**src/rtl/tt_tile_bist_if.sv**
```systemverilog
// rtl/tt_tile_bist_if.sv - tile BIST bus: run control, tile stimulus/response, status and signature
interface tt_tile_bist_if;
    logic        start;
    logic [7:0]  ui_drive;
    logic [7:0]  uo_sample;
    logic        busy;
    logic        done;
    logic        pass;
    logic [15:0] signature;

    modport master (
        output start, uo_sample,
        input  ui_drive, busy, done, pass, signature
    );

    modport slave (
        input  start, uo_sample,
        output ui_drive, busy, done, pass, signature
    );
endinterface

```
**src/rtl/tt_tile_bist.sv**
```systemverilog
// rtl/tt_tile_bist.sv - LFSR-driven tile self-test with 16-bit MISR signature compaction
// Optional: TT_TILE_BIST_SETTLE_EN holds each vector two cycles and samples on the second.
module tt_tile_bist #(
    parameter int          N_VECTORS = 256,
    parameter logic [7:0]  SEED      = 8'hA5,
    parameter logic [15:0] GOLDEN    = 16'h0500
) (
    input  logic           clk,
    input  logic           rst_n,
    tt_tile_bist_if.slave  bus
);

    // An all-zero seed would lock the LFSR, so it is replaced by 1 at launch.
    localparam logic [7:0]  SEED_EFF = (SEED == 8'h00) ? 8'h01 : SEED;
    localparam logic [15:0] LAST_IDX = 16'(N_VECTORS - 1);

`ifdef TT_TILE_BIST_SETTLE_EN
    typedef enum logic [1:0] {S_IDLE, S_RUN, S_SETTLE, S_DONE} state_t;
`else
    typedef enum logic [1:0] {S_IDLE, S_RUN, S_DONE} state_t;
`endif

    state_t      state_q;
    logic [7:0]  lfsr_q, lfsr_d;
    logic [15:0] sig_q, sig_d;
    logic [15:0] count_q;
    logic        busy_q, done_q, pass_q;
    logic        sample_now;

    always_comb begin
        lfsr_d = {lfsr_q[6:0], lfsr_q[7] ^ lfsr_q[5] ^ lfsr_q[4] ^ lfsr_q[3]};
        sig_d  = ({sig_q[14:0], 1'b0} ^ (sig_q[15] ? 16'h1021 : 16'h0000))
                 ^ {8'h00, bus.uo_sample};
`ifdef TT_TILE_BIST_SETTLE_EN
        sample_now = (state_q == S_SETTLE);
`else
        sample_now = (state_q == S_RUN);
`endif
    end

    always_ff @(posedge clk or negedge rst_n) begin
        if (!rst_n) begin
            state_q <= S_IDLE;
            lfsr_q  <= SEED;
            sig_q   <= 16'h0000;
            count_q <= 16'h0000;
            busy_q  <= 1'b0;
            done_q  <= 1'b0;
            pass_q  <= 1'b0;
        end else begin
            case (state_q)
                S_IDLE, S_DONE: begin
                    if (bus.start) begin
                        state_q <= S_RUN;
                        lfsr_q  <= SEED_EFF;
                        sig_q   <= 16'h0000;
                        count_q <= 16'h0000;
                        busy_q  <= 1'b1;
                        done_q  <= 1'b0;
                        pass_q  <= 1'b0;
                    end
                end
                default: begin
                    // start is deliberately not looked at here: no restart mid-run.
                    if (sample_now) begin
                        sig_q   <= sig_d;
                        lfsr_q  <= lfsr_d;
                        count_q <= count_q + 16'd1;
                        if (count_q == LAST_IDX) begin
                            state_q <= S_DONE;
                            busy_q  <= 1'b0;
                            done_q  <= 1'b1;
                            pass_q  <= (sig_d == GOLDEN);
                        end else begin
                            state_q <= S_RUN;
                        end
                    end
`ifdef TT_TILE_BIST_SETTLE_EN
                    else begin
                        state_q <= S_SETTLE;
                    end
`endif
                end
            endcase
        end
    end

    assign bus.ui_drive  = busy_q ? lfsr_q : 8'h00;
    assign bus.busy      = busy_q;
    assign bus.done      = done_q;
    assign bus.pass      = pass_q;
    assign bus.signature = sig_q;

endmodule
```
**src/flat_wrapper.sv**
```systemverilog
// flat-port wrapper written by rule: the top's interface ports become plain ports
module tt_tile_bist_flat 
#(
    parameter int          N_VECTORS = 256,
    parameter logic [7:0]  SEED      = 8'hA5,
    parameter logic [15:0] GOLDEN    = 16'h0500
)
  (clk, rst_n, bus_start, bus_uo_sample, bus_ui_drive, bus_busy, bus_done, bus_pass, bus_signature);
  tt_tile_bist_if bus_i ();
  input  logic clk;
  input  logic rst_n;
  input wire logic [$bits(bus_i.start)-1:0] bus_start;
  input wire logic [$bits(bus_i.uo_sample)-1:0] bus_uo_sample;
  output wire logic [$bits(bus_i.ui_drive)-1:0] bus_ui_drive;
  output wire logic [$bits(bus_i.busy)-1:0] bus_busy;
  output wire logic [$bits(bus_i.done)-1:0] bus_done;
  output wire logic [$bits(bus_i.pass)-1:0] bus_pass;
  output wire logic [$bits(bus_i.signature)-1:0] bus_signature;
  assign bus_i.start = bus_start;
  assign bus_i.uo_sample = bus_uo_sample;
  assign bus_ui_drive = bus_i.ui_drive;
  assign bus_busy = bus_i.busy;
  assign bus_done = bus_i.done;
  assign bus_pass = bus_i.pass;
  assign bus_signature = bus_i.signature;
  tt_tile_bist #(.N_VECTORS(N_VECTORS), .SEED(SEED), .GOLDEN(GOLDEN)) u_core (.clk(clk), .rst_n(rst_n), .bus(bus_i));
endmodule
```
**config.mk**
```make
export PLATFORM = ihp-sg13g2
export DESIGN_NAME = tt_tile_bist_flat
export DESIGN_NICKNAME = d
export VERILOG_FILES = /design/src/rtl/tt_tile_bist_if.sv /design/src/rtl/tt_tile_bist.sv /design/src/flat_wrapper.sv
export SDC_FILE = /design/constraint.sdc
export NUM_CORES = 1
export LEC_CHECK = 0
export ABC_AREA = 1
export BUFFER_PORTS_ARGS = -buffer_cell sg13g2_buf_2
export CAP_MARGIN = 20
export CORE_ASPECT_RATIO = 1.2
export CORE_MARGIN = 17
export CORE_UTILIZATION = 25
export CTS_CLUSTER_DIAMETER = 40
export DETAILED_ROUTE_END_ITERATION = 10
export GPL_TIMING_DRIVEN = 0
export PLACE_DENSITY = 0.49
export SLEW_MARGIN = 25
export SYNTH_ARGS = -nofsm -noshare
export SYNTH_HDL_FRONTEND = slang
export SYNTH_SLANG_ARGS = --single-unit
```
**constraint.sdc**
```tcl
create_clock -name clk -period 1.7 [get_ports clk]
set_input_delay 0.255 -clock clk [delete_from_list [all_inputs] [get_ports clk]]
set_output_delay 0.255 -clock clk [all_outputs]
set_load 0.02 [all_outputs]
```
== Word level (Yosys, flattened, before mapping) ==
Index checks and enable logic that the tools add are counted.

* Flip-flop bits (word level): 45
* Bits of input ports: 11

* Add/subtract/negate cells: 1
* Eq/ne operators: 5
* Multiplexer cells: 25
* Bitwise logic cells: 5
* Reduce and logical (&&, ||, !) cells: 6

{| class="wikitable"
|+ Operators with widths
! kind !! count
|-
| $mux 16 || 5
|-
| $mux 8 || 4
|-
| $add 16x1->16 const B || 1
|-
| $eq 16x11->1 const B || 1
|-
| $eq 16x8->1 const B || 1
|-
| $xor 16x16->16 || 1
|-
| $xor 16x8->16 || 1
|-
| $mux 13 || 1
|-
| $mux 1 || 11
|-
| $mux 2 || 4
|-
| $reduce_bool 2->1 || 2
|-
| $reduce_and 3->1 || 1
|-
| $xor 1x1->1 || 3
|-
| $eq 2x1->1 const B || 1
|-
| $eq 2x2->1 const B || 1
|-
| $logic_not 2->1 || 1
|-
| $ne 2x2->1 const B || 1
|-
| $reduce_and 2->1 || 1
|-
| $reduce_or 2->1 || 1
|}

== Depth between registers and ports, before layout ==
Gate-level depths: netlist (run 1).

* Depth after elaboration: 7
* Mapped depth: 11

== Least setup slack after synthesis (run 1) ==
OpenSTA, ideal clock, no wires.

* Path kind: flip-flop to flip-flop
* Start point: register u_core.count_q[6]
* End point: register u_core.count_q[15]
* Setup time: 0.120 ns
* Arrival time: 1.010 ns
* Setup slack: 0.570 ns
* Stages on the path, launching flop included: 10
* Buffers on the path: 0
* Clock period less this slack: 1.130 ns
* Cell sequence: dfrbpq_1 nand3_1 nor2_2 nand3_1 nor3_2 nand3_1 nor3_2 nand2_2 nand2_2 nor2b_2

* Word-level cells in the longest chain between the ends: 3

{| class="wikitable"
|+ RTL lines
! item !! line !! RTL
|-
| from (decl) || tt_tile_bist.sv:26 || <nowiki>logic [15:0] count_q;</nowiki>
|-
| from (signal assigned) || tt_tile_bist.sv:68 || <nowiki>count_q <= count_q + 16'd1;</nowiki>
|-
| $add 16x1->16 || tt_tile_bist.sv:68 ||
|-
| $mux 16 || tt_tile_bist.sv:65 || <nowiki>if (sample_now) begin</nowiki>
|-
| $mux 16 || tt_tile_bist.sv:51 || <nowiki>case (state_q)</nowiki>
|}

Every way passes these cells. The select of a mux whose other input is x is not followed.
A chain may end at the register's enable or synchronous reset.

== Worst setup path in the final report (run 1) ==
* Start point: register u_core.state_q[0]
* End point: register u_core.count_q[15]

* Word-level cells in the longest chain between the ends: 4

{| class="wikitable"
|+ RTL lines
! item !! line !! RTL
|-
| from (decl) || tt_tile_bist.sv:23 || <nowiki>state_t state_q;</nowiki>
|-
| from (signal assigned) || tt_tile_bist.sv:43 || <nowiki>state_q <= S_IDLE;</nowiki>
|-
| from (signal assigned) || tt_tile_bist.sv:54 || <nowiki>state_q <= S_RUN;</nowiki>
|-
| from (signal assigned) || tt_tile_bist.sv:70 || <nowiki>state_q <= S_DONE;</nowiki>
|-
| $eq 2x2->1 / $logic_not 2->1 (equally long branches) || tt_tile_bist.sv:51 ||
|-
| $reduce_or 2->1 || tt_tile_bist.sv:51 ||
|-
| $ne 2x2->1 (no source line) / $reduce_bool 2->1 (equally long branches) || - ||
|-
| $reduce_and 2->1 (no source line) || - ||
|}

Several ways; a longest one is shown, not always the timed one.

==> impl_metrics.toml, run 1 <==
[routing]
drt-total-wl_mm = 7.21
drt_iter0_drc = 77
wl_metal3_mm = 3.05
route.metal4.wl_microns = 85
routed.top_layer = "Metal4"
wire_per_inst_microns = 24.3
drtAntennaViolNets = 0
drc = 0
vias = 1661
wl_metal2_mm = 4.07
first_pass_iters = 4
viasPerCell = 5.59

[synth]
synth_seq_cells = 45
yosys-top-cells-area = "dfrbpq_1 (58%), nand2_1 (7.6%), o21ai_1 (6.9%), inv_1 (4.7%), xor2_1 (3.8%)"
synth_nets = 245
ys_warn_count = 1
ys_dominant_reg_cell = "dfrbpq_1"
yosys.area.top_type_share = 0.577
syn_avg_cell_area_sq_um = 16.3
synth_area_sq_um = 3820
yosysTopAreaCell = "dfrbpq_1"
yosysUniqueCellTypes = 23
seq_area_frac_synth = 0.577
syn-instance-count = 234

[cts]
ctsHoldBuffers = 0
cts_setup_buffers = 0
cts_resized = 0
clock_latency_ps = 230
tritoncts = "built"
cts_root_buffer = "buf_4"
cts_sinks = 45
cts_buffer_depth = 2
htreeDepth = 3
clk_pin_slew_ps = 50
cts_inserted_buffers = 9

[setup_path]
cp_slowest_stage_delay_ps = 200
crit_buf_inv = 4
worstSetupStartpointType = "flop"
critical_path.endpoint_type = "flop"
cpMaxStageDelayCell = "nand3_1"
cp_cell_sequence = "inv_2 -> nand2_2 -> inv_1 -> nor2_2 -> buf_1 -> inv_2 -> nand3_1 -> nor3_2 -> nand2_2 -> nand2_2 -> nor2b_2"
cp_common_cell = "nand2_2"
path_max_fanout = 8
reg2reg_slack_ps = 240
cp.arrival_ps = 1570
cpLargestDelayFamily = "simple AND/OR/NAND/NOR gates"
rr_endpoint = "u_core.count_q[15]"
cp.required_ps = 1810
critPathKind = "flop to flop"
rr_worst_depth = 11
rr_startpoint = "u_core.state_q[0]"

[layout]
area_growth_pct = 15.3
final_common_cell = "dfrbpq_1"
final_cell_mix = "dfrbpq_1 (45), nand2_1 (40), buf_2 (37)"
postLayoutCoreUtil = 0.296
stdcell_count = 297
drive_gt1_frac = 0.199
layout.nets = 307
antenna_cells = 0

[placement]
place_hpwl_mm = 5.60
port-buffer-count = 37
placed_cells = 285
gp_congestion = 0.442

[outcome]
run_status = "finished clean"

[floorplanning]
core_area_sq_um = 14900
rows = 35
n_tap_cell = 0
initial_core_util = 0.257
dieHeight_microns = 169
die_w_microns = 147
dieArea_sq_um = 24900
io_pins = 38

[run]
maxCapViolations = 0

[global_routing]
antenna_found_initial = 0
grt_first_pass_wirelength_mm = 11.5
grt_usage = 0.0416
grt_overflow = 0
grt_start_max_net_pins = 9
grt_pass1_vias = 1759

[sta]
finalCritPeriodShare = 0.858
min_period_ps = 1460
slew_headroom = 0.902
finalSetupViolations = 0
slew_viol_final = 0
fmax_mhz = 685
hold_violations = 0
drv_fanout = 0
tns_ps = 0
rsz0062_at_grt = "no"
worst_slew_pin_slew_ps = 245
finClkSkew_ps = 6.23

[pwr]
peakVddDrop_mv = 4.29
cellPowerDensity_nw_per_um2 = 609
power.leakage_uw = 0.667

[hold_path]
min_delay_path_depth = 4
min_from = "bus_uo_sample[6]"
worstHoldEndpoint = "u_core.bus.signature[6]"
hold_path_class = "input port to flop"
## metal layers
layer | GRT usage | up-vias
Metal3 | 0.0613 | 8
Metal2 | 0.111 | 735
Metal5 | 0 | -
Metal1 | - | 918
Metal4 | 0 | 0
## through the flow
step	worst slack [ps]	hold slack, ps	total power [uW]	instance area, sq um
floorplan	570	263	2040	3820
global placement	284	276	2270	4160
detailed placement	117	278	2280	4260
CTS	203	254	2720	4410
global route	68.8	256	2820	4410
finish	241	265	2680	4410
## power breakdown
| part | switching (uW) | internal [uW] |
|---|---|---|
| sequential | 102 | 1630 |
| clock | 233 | 200 |
| combinational | 303 | 215 |
| total | 639 | 2040 |
## cells in the mapped netlist (all sizes together) (4+ instances only)
library cell and instances:
inv 35, dfrbpq 45, nor4 4, buf 5, nor3 7, nor2 16, a21oi 12, a21o 4
o21ai 29, nand3 8, nand2 44, xor2 10
## flip-flops by register name (all words and copies together), names as in the netlist
signal	flops
u_core.bus.busy	1
u_core.bus.done	1
u_core.bus.pass	1
u_core.bus.signature	16
u_core.count_q	16
u_core.lfsr_q	8
u_core.state_q	2
## worst register-to-register path, stage by stage, from the launching register on
cell      delay [ps]
dfrbpq_1         180
inv_2             60
nand2_2           60
inv_1            110
nor2_2            70
buf_1            170
inv_2            130
nand3_1          200
nor3_2           160
nand2_2           90
nand2_2           40
nor2b_2           90
## cell type report
| cell class | count | area (sq um) |
|---|---|---|
| buffer | 5 | 36.3 |
| clock buffer | 9 | 131 |
| clock inverter | 3 | 16.3 |
| fill | 1024 | 10500 |
| inverter | 35 | 194 |
| multi-input combinational | 149 | 1390 |
| sequential | 45 | 2200 |
| timing repair buffer | 51 | 437 |
## logic make-up (layout without fill, tap and decap cells)
logic type | count (synthesis) | after routing | synth area share
buf+inv | 40 | 103 | 0.0603
xor+xnor | 12 | 12 | 0.0456
flops | 45 | 45 | 0.577
simple gates | 92 | 92 | 0.207
compound gates | 45 | 45 | 0.111
## worst max path at each step
| stage | end | depth (start not counted) | from | slack (ps) |
|---|---|---|---|---|
| 5_1_grt | u_core.count_q[15] | 11 | u_core.state_q[0] | 70 |
| 2_1_floorplan | u_core.count_q[15] | 9 | u_core.count_q[6] | 570 |
| 4_1_cts | u_core.count_q[15] | 11 | u_core.state_q[0] | 200 |
| 6_report | u_core.count_q[15] | 11 | u_core.state_q[0] | 240 |
| 3_3_place_gp | u_core.count_q[15] | 10 | bus_start | 280 |
| 3_5_place_dp | u_core.count_q[15] | 11 | bus_start | 120 |
(Power assumes the default switching activity.)
==> run 2: changes to the inputs <==
--- a/config.mk
+++ b/config.mk
@@ -8,7 +8,7 @@
 export ABC_AREA = 1
 export BUFFER_PORTS_ARGS = -buffer_cell sg13g2_buf_2
 export CAP_MARGIN = 20
-export CORE_ASPECT_RATIO = 1.2
+export CORE_ASPECT_RATIO = 1.75
 export CORE_MARGIN = 17
 export CORE_UTILIZATION = 25
 export CTS_CLUSTER_DIAMETER = 40
==> impl_metrics.toml, run 2 (synthesis results as in run 1) <==
[cts]
clk_pin_slew_ps = 30
tritoncts = "built"
cts_inserted_buffers = 9
cts_setup_buffers = 0
cts_buffer_depth = 2
cts_resized = 0
ctsHoldBuffers = 0
clock_latency_ps = 170
cts_root_buffer = "buf_8"
cts_sinks = 45
htreeDepth = 3

[routing]
drtAntennaViolNets = 0
drt-total-wl_mm = 7.51
viasPerCell = 5.64
wire_per_inst_microns = 25.4
vias = 1668
first_pass_iters = 3
drt_iter0_drc = 61
drc = 0

[setup_path]
path_max_fanout = 8
reg2reg_slack_ps = 240
worstSetupStartpointType = "flop"
critPathKind = "flop to flop"
crit_start = "u_core.state_q[0]"
cp.arrival_ps = 1510
cp.required_ps = 1750
crit_end = "u_core.count_q[15]"
rr_startpoint = "u_core.state_q[0]"
critical_path.endpoint_type = "flop"
rr_endpoint = "u_core.count_q[15]"
rr_worst_depth = 11

[outcome]
run_status = "finished clean"

[pwr]
power_frac_seq = 0.594
clkPwrFrac = 0.227
peakVddDrop_mv = 4.24
power_switching_uw = 687
swShare = 0.234
combinationalPowerShare = 0.180
intPower_uw = 2240
power.leakage_uw = 0.656
cellPowerDensity_nw_per_um2 = 654

[layout]
final_area_sq_um = 4480
drive_gt1_frac = 0.199
antenna_cells = 0
layout.nets = 306
postLayoutCoreUtil = 0.303
final_common_cell = "dfrbpq_1"
area_growth_pct = 17.2
final_cell_mix = "dfrbpq_1 (45), nand2_1 (40), buf_2 (37)"
fill_cells = 1036

[floorplanning]
n_tap_cell = 0
core_area_sq_um = 14800
rows = 42
dieHeight_microns = 198
io_pins = 38
initial_core_util = 0.258
dieArea_sq_um = 25200
die_w_microns = 127

[sta]
drv_fanout = 0
worst_slew_pin_slew_ps = 255
finalSetupViolations = 0
fmax_mhz = 686
timing.hold.ws_ps = 295
rsz0062_at_grt = "no"
tns_ps = 0
slew_headroom = 0.898
slew_viol_final = 0
finalCritPeriodShare = 0.858
hold_violations = 0
min_period_ps = 1460
finClkSkew_ps = 3.75

[global_routing]
grt_pass1_vias = 1775
antenna_found_initial = 0
grt_usage = 0.0436
grt_first_pass_wirelength_mm = 11.9
grt_overflow = 0
grt_start_max_net_pins = 9

[placement]
place_area_sq_um = 4250
gp_congestion = 0.447
place_hpwl_mm = 5.97
port-buffer-count = 37

[hold_path]
hold_path_class = "flop to flop"

[run]
maxCapViolations = 0
==> run 2: changes by cell type in the layout (fill, tap and decap cells not counted) <==
cell	delta
buf_1	-1
buf_4	-9
buf_8	+9
==> run 2: layout make-up <==
type / instances / area, sq um / share of cell area
Timing Repair Buffer: 50 / 430 / 0.0960
Inverter: 35 / 194 / 0.0433
Clock inverter: 3 / 16.3 / 0.00365
Buffer: 5 / 36.3 / 0.00810
Multi-Input combinational cell: 149 / 1390 / 0.309
Sequential cell: 45 / 2200 / 0.492
Clock buffer: 9 / 212 / 0.0474
==> run 2: power by group through the flow <==
stage	Clock, uW	Combinational (uW)	Sequential (uW)
after floorplan	0	204	1840
after global placement	0	526	1750
after detailed placement	0	534	1750
after CTS	680	535	1750
after global routing	716	579	1760
final	663	526	1740
==> run 2: how the worst min path moves through the flow <==
stage | startpoint | end | slack, ps | depth (start not counted)
floorplan | u_core.count_q[2] | u_core.count_q[2] | 260 | 1
global placement | u_core.count_q[2] | u_core.count_q[2] | 280 | 1
detailed placement | u_core.count_q[2] | u_core.count_q[2] | 290 | 1
CTS | u_core.count_q[2] | u_core.count_q[2] | 290 | 1
global route | u_core.count_q[2] | u_core.count_q[2] | 310 | 1
finish | u_core.count_q[3] | u_core.count_q[3] | 290 | 2
==> run 2: worst max-delay path: stages, from the launching register on <==
cell and delay, ps:
dfrbpq_1 170, inv_2 60, nand2_2 60, inv_1 110, nor2_2 80, buf_1 180
inv_2 140, nand3_1 190, nor3_2 150, nand2_2 80, nand2_2 30, nor2b_2 90
==> run 2: per-layer routing <==
metal | vias up | routed length, microns | global-route usage
Metal5 | - | 0 | 0
Metal4 | 0 | 98 | 0
Metal3 | 11 | 2810 | 0.0573
Metal2 | 740 | 4610 | 0.124
Metal1 | 917 | - | -
==> run 2: metrics by stage <==
step / total power [uW] / setup slack [ps] / instances
after floorplan: 2040 / 570 / 234
after global placement: 2280 / 278 / 271
after detailed placement: 2290 / 117 / 284
after CTS: 2960 / 196 / 296
after global routing: 3060 / 29.2 / 296
final: 2930 / 241 / 296
==> run 3: changes to the inputs <==
--- a/config.mk
+++ b/config.mk
@@ -5,7 +5,7 @@
 export SDC_FILE = /design/constraint.sdc
 export NUM_CORES = 1
 export LEC_CHECK = 0
-export ABC_AREA = 1
+export ABC_AREA = 0
 export BUFFER_PORTS_ARGS = -buffer_cell sg13g2_buf_2
 export CAP_MARGIN = 20
 export CORE_ASPECT_RATIO = 1.75
==> impl_metrics.toml, run 3 <==
[outcome]
run_status = "finished clean"

[sta]
rsz0062_at_grt = "no"
drv_fanout = 0
finalSetupViolations = 0
min_period_ps = 1480
fmax_mhz = 678
tns_ps = 0
slew_headroom = 0.858
timing.hold.ws_ps = 258
finClkSkew_ps = 1.18
hold_violations = 0
slew_viol_final = 0
final.setup.worst_slack_ps = 224
worst_slew_pin_slew_ps = 356
finalCritPeriodShare = 0.868

[cts]
cts_sinks = 45
htreeDepth = 3
cts_buffer_depth = 2
clock_latency_ps = 170
cts_resized = 0
cts_setup_buffers = 0
cts_inserted_buffers = 9
tritoncts = "built"
cts_root_buffer = "buf_8"
clk_pin_slew_ps = 30
ctsHoldBuffers = 0

[layout]
antenna_cells = 0
final_common_cell = "dfrbpq_1"
final_cell_mix = "dfrbpq_1 (45), buf_2 (40), inv_1 (27)"
area_growth_pct = 18.0
final_area_sq_um = 4510
layout.nets = 294
postLayoutCoreUtil = 0.305
drive_gt1_frac = 0.176

[floorplanning]
core_area_sq_um = 14800
dieHeight_microns = 197
n_tap_cell = 0
initial_core_util = 0.258
die_w_microns = 127
dieArea_sq_um = 25200
rows = 42
io_pins = 38

[setup_path]
cpMaxStageDelayCell = "dfrbpq_1"
crit_end = "u_core.lfsr_q[3]"
rr_startpoint = "u_core.state_q[0]"
rr_endpoint = "u_core.lfsr_q[3]"
critical_path.endpoint_type = "flop"
cp_cell_sequence = "inv_1 -> nor2_1 -> nor2_1 -> buf_1 -> buf_1 -> buf_2 -> buf_1 -> nand2_1 -> o21ai_1"
cp.arrival_ps = 1510
path_max_fanout = 8
cpLargestDelayFamily = "buffers and inverters"
cp_slowest_stage_delay_ps = 220
crit_buf_inv = 5
cp.required_ps = 1740
reg2reg_slack_ps = 220
critPathKind = "flop to flop"
cp_common_cell = "buf_1"
crit_start = "u_core.state_q[0]"
worstSetupStartpointType = "flop"
cp.depth = 9
rr_worst_depth = 9

[synth]
yosysTopAreaCell = "dfrbpq_1"
seq_area_frac_synth = 0.578
synth_nets = 229
ys_warn_count = 1
yosysUniqueCellTypes = 23
ys_dominant_reg_cell = "dfrbpq_1"
syn_avg_cell_area_sq_um = 17.5
synth_most_common_cell = "dfrbpq_1"
synth_area_sq_um = 3820
synth_common_cells = "dfrbpq_1 (45), inv_1 (24), o21ai_1 (24), nand2_1 (22), a22oi_1 (14)"
synth_seq_cells = 45
yosys-top-cells-area = "dfrbpq_1 (58%), o21ai_1 (5.7%), nand2_1 (4.2%), a22oi_1 (4.0%), inv_1 (3.4%)"
syn-instance-count = 218
yosys.area.top_type_share = 0.578

[routing]
wire_per_inst_microns = 28.8
viasPerCell = 6.26
drt_iter0_drc = 134
vias = 1778
drt-total-wl_mm = 8.17
first_pass_iters = 4
drtAntennaViolNets = 0
drc = 0

[pwr]
intPower_uw = 2740
peakVddDrop_mv = 5.34
power.leakage_uw = 0.658
power_switching_uw = 1020
swShare = 0.271
combinationalPowerShare = 0.249
power_frac_seq = 0.574
clkPwrFrac = 0.178
cellPowerDensity_nw_per_um2 = 833

[placement]
dp_slack_ps = 223
place_hpwl_mm = 6.37
port-buffer-count = 37
place_area_sq_um = 4280
gp_congestion = 0.511

[run]
maxCapViolations = 0

[global_routing]
grt_first_pass_wirelength_mm = 12.8
grt_pass1_vias = 1859
antenna_found_initial = 0
grt_usage = 0.0480
grt_start_max_net_pins = 9
grt_overflow = 0

[hold_path]
hold_path_class = "input port to flop"
min_from = "bus_start"
## run 3: cell types whose count changed in the layout (fill, tap and decap cells not counted), moves of 5 or more
cell | before | now
nand2_1 | 40 | 22
a22oi_1 | 0 | 14
inv_1 | 36 | 27
a21oi_1 | 12 | 7
o21ai_1 | 29 | 24
xnor2_1 | 2 | 7
## run 3: area by class of cell
class | count | area, sq um
Multi-Input combinational cell | 141 | 1420
Timing Repair Buffer | 54 | 459
Clock buffer | 9 | 212
Fill cell | 1014 | 10300
Buffer | 8 | 63.5
Sequential cell | 45 | 2200
Inverter | 24 | 131
Clock inverter | 3 | 16.3
## run 3: power by group through the flow
stage	combinational [uW]	sequential, uW	clock (uW)
after floorplan	496	2210	0
after global placement	916	2160	0
after detailed placement	949	2170	0
after CTS	952	2160	682
after global routing	1040	2200	723
final	934	2150	667
## run 3: layer usage
metal   track usage  vias to the layer above  wire, microns
Metal4            0                        0            214
Metal2        0.131                      817           4810
Metal3       0.0672                       41           3150
Metal5            0                        -              0
Metal1            -                      920              -
## run 3: logic make-up (layout without fill, tap and decap cells)
group | count (synthesis) | after routing | synth area share
simple gates | 74 | 74 | 0.172
compound gates | 47 | 47 | 0.120
flops | 45 | 45 | 0.578
buf+inv | 32 | 98 | 0.0509
xor+xnor | 16 | 16 | 0.0608
mux | 4 | 4 | 0.0190
## run 3: through the flow
step	power, uW	cells
global route	3960	284
finish	3750	284
CTS	3790	284
global placement	3080	255
floorplan	2700	218
detailed placement	3120	272
## run 3: how the worst min path moves through the flow
stage | end | slack (ps) | cells after the start
after floorplan | u_core.lfsr_q[7] | 270 | 1
after global placement | u_core.lfsr_q[2] | 280 | 1
after detailed placement | u_core.lfsr_q[2] | 280 | 1
after CTS | u_core.bus.signature[8] | 250 | 2
after global routing | u_core.bus.signature[8] | 250 | 2
final | u_core.bus.signature[8] | 260 | 2
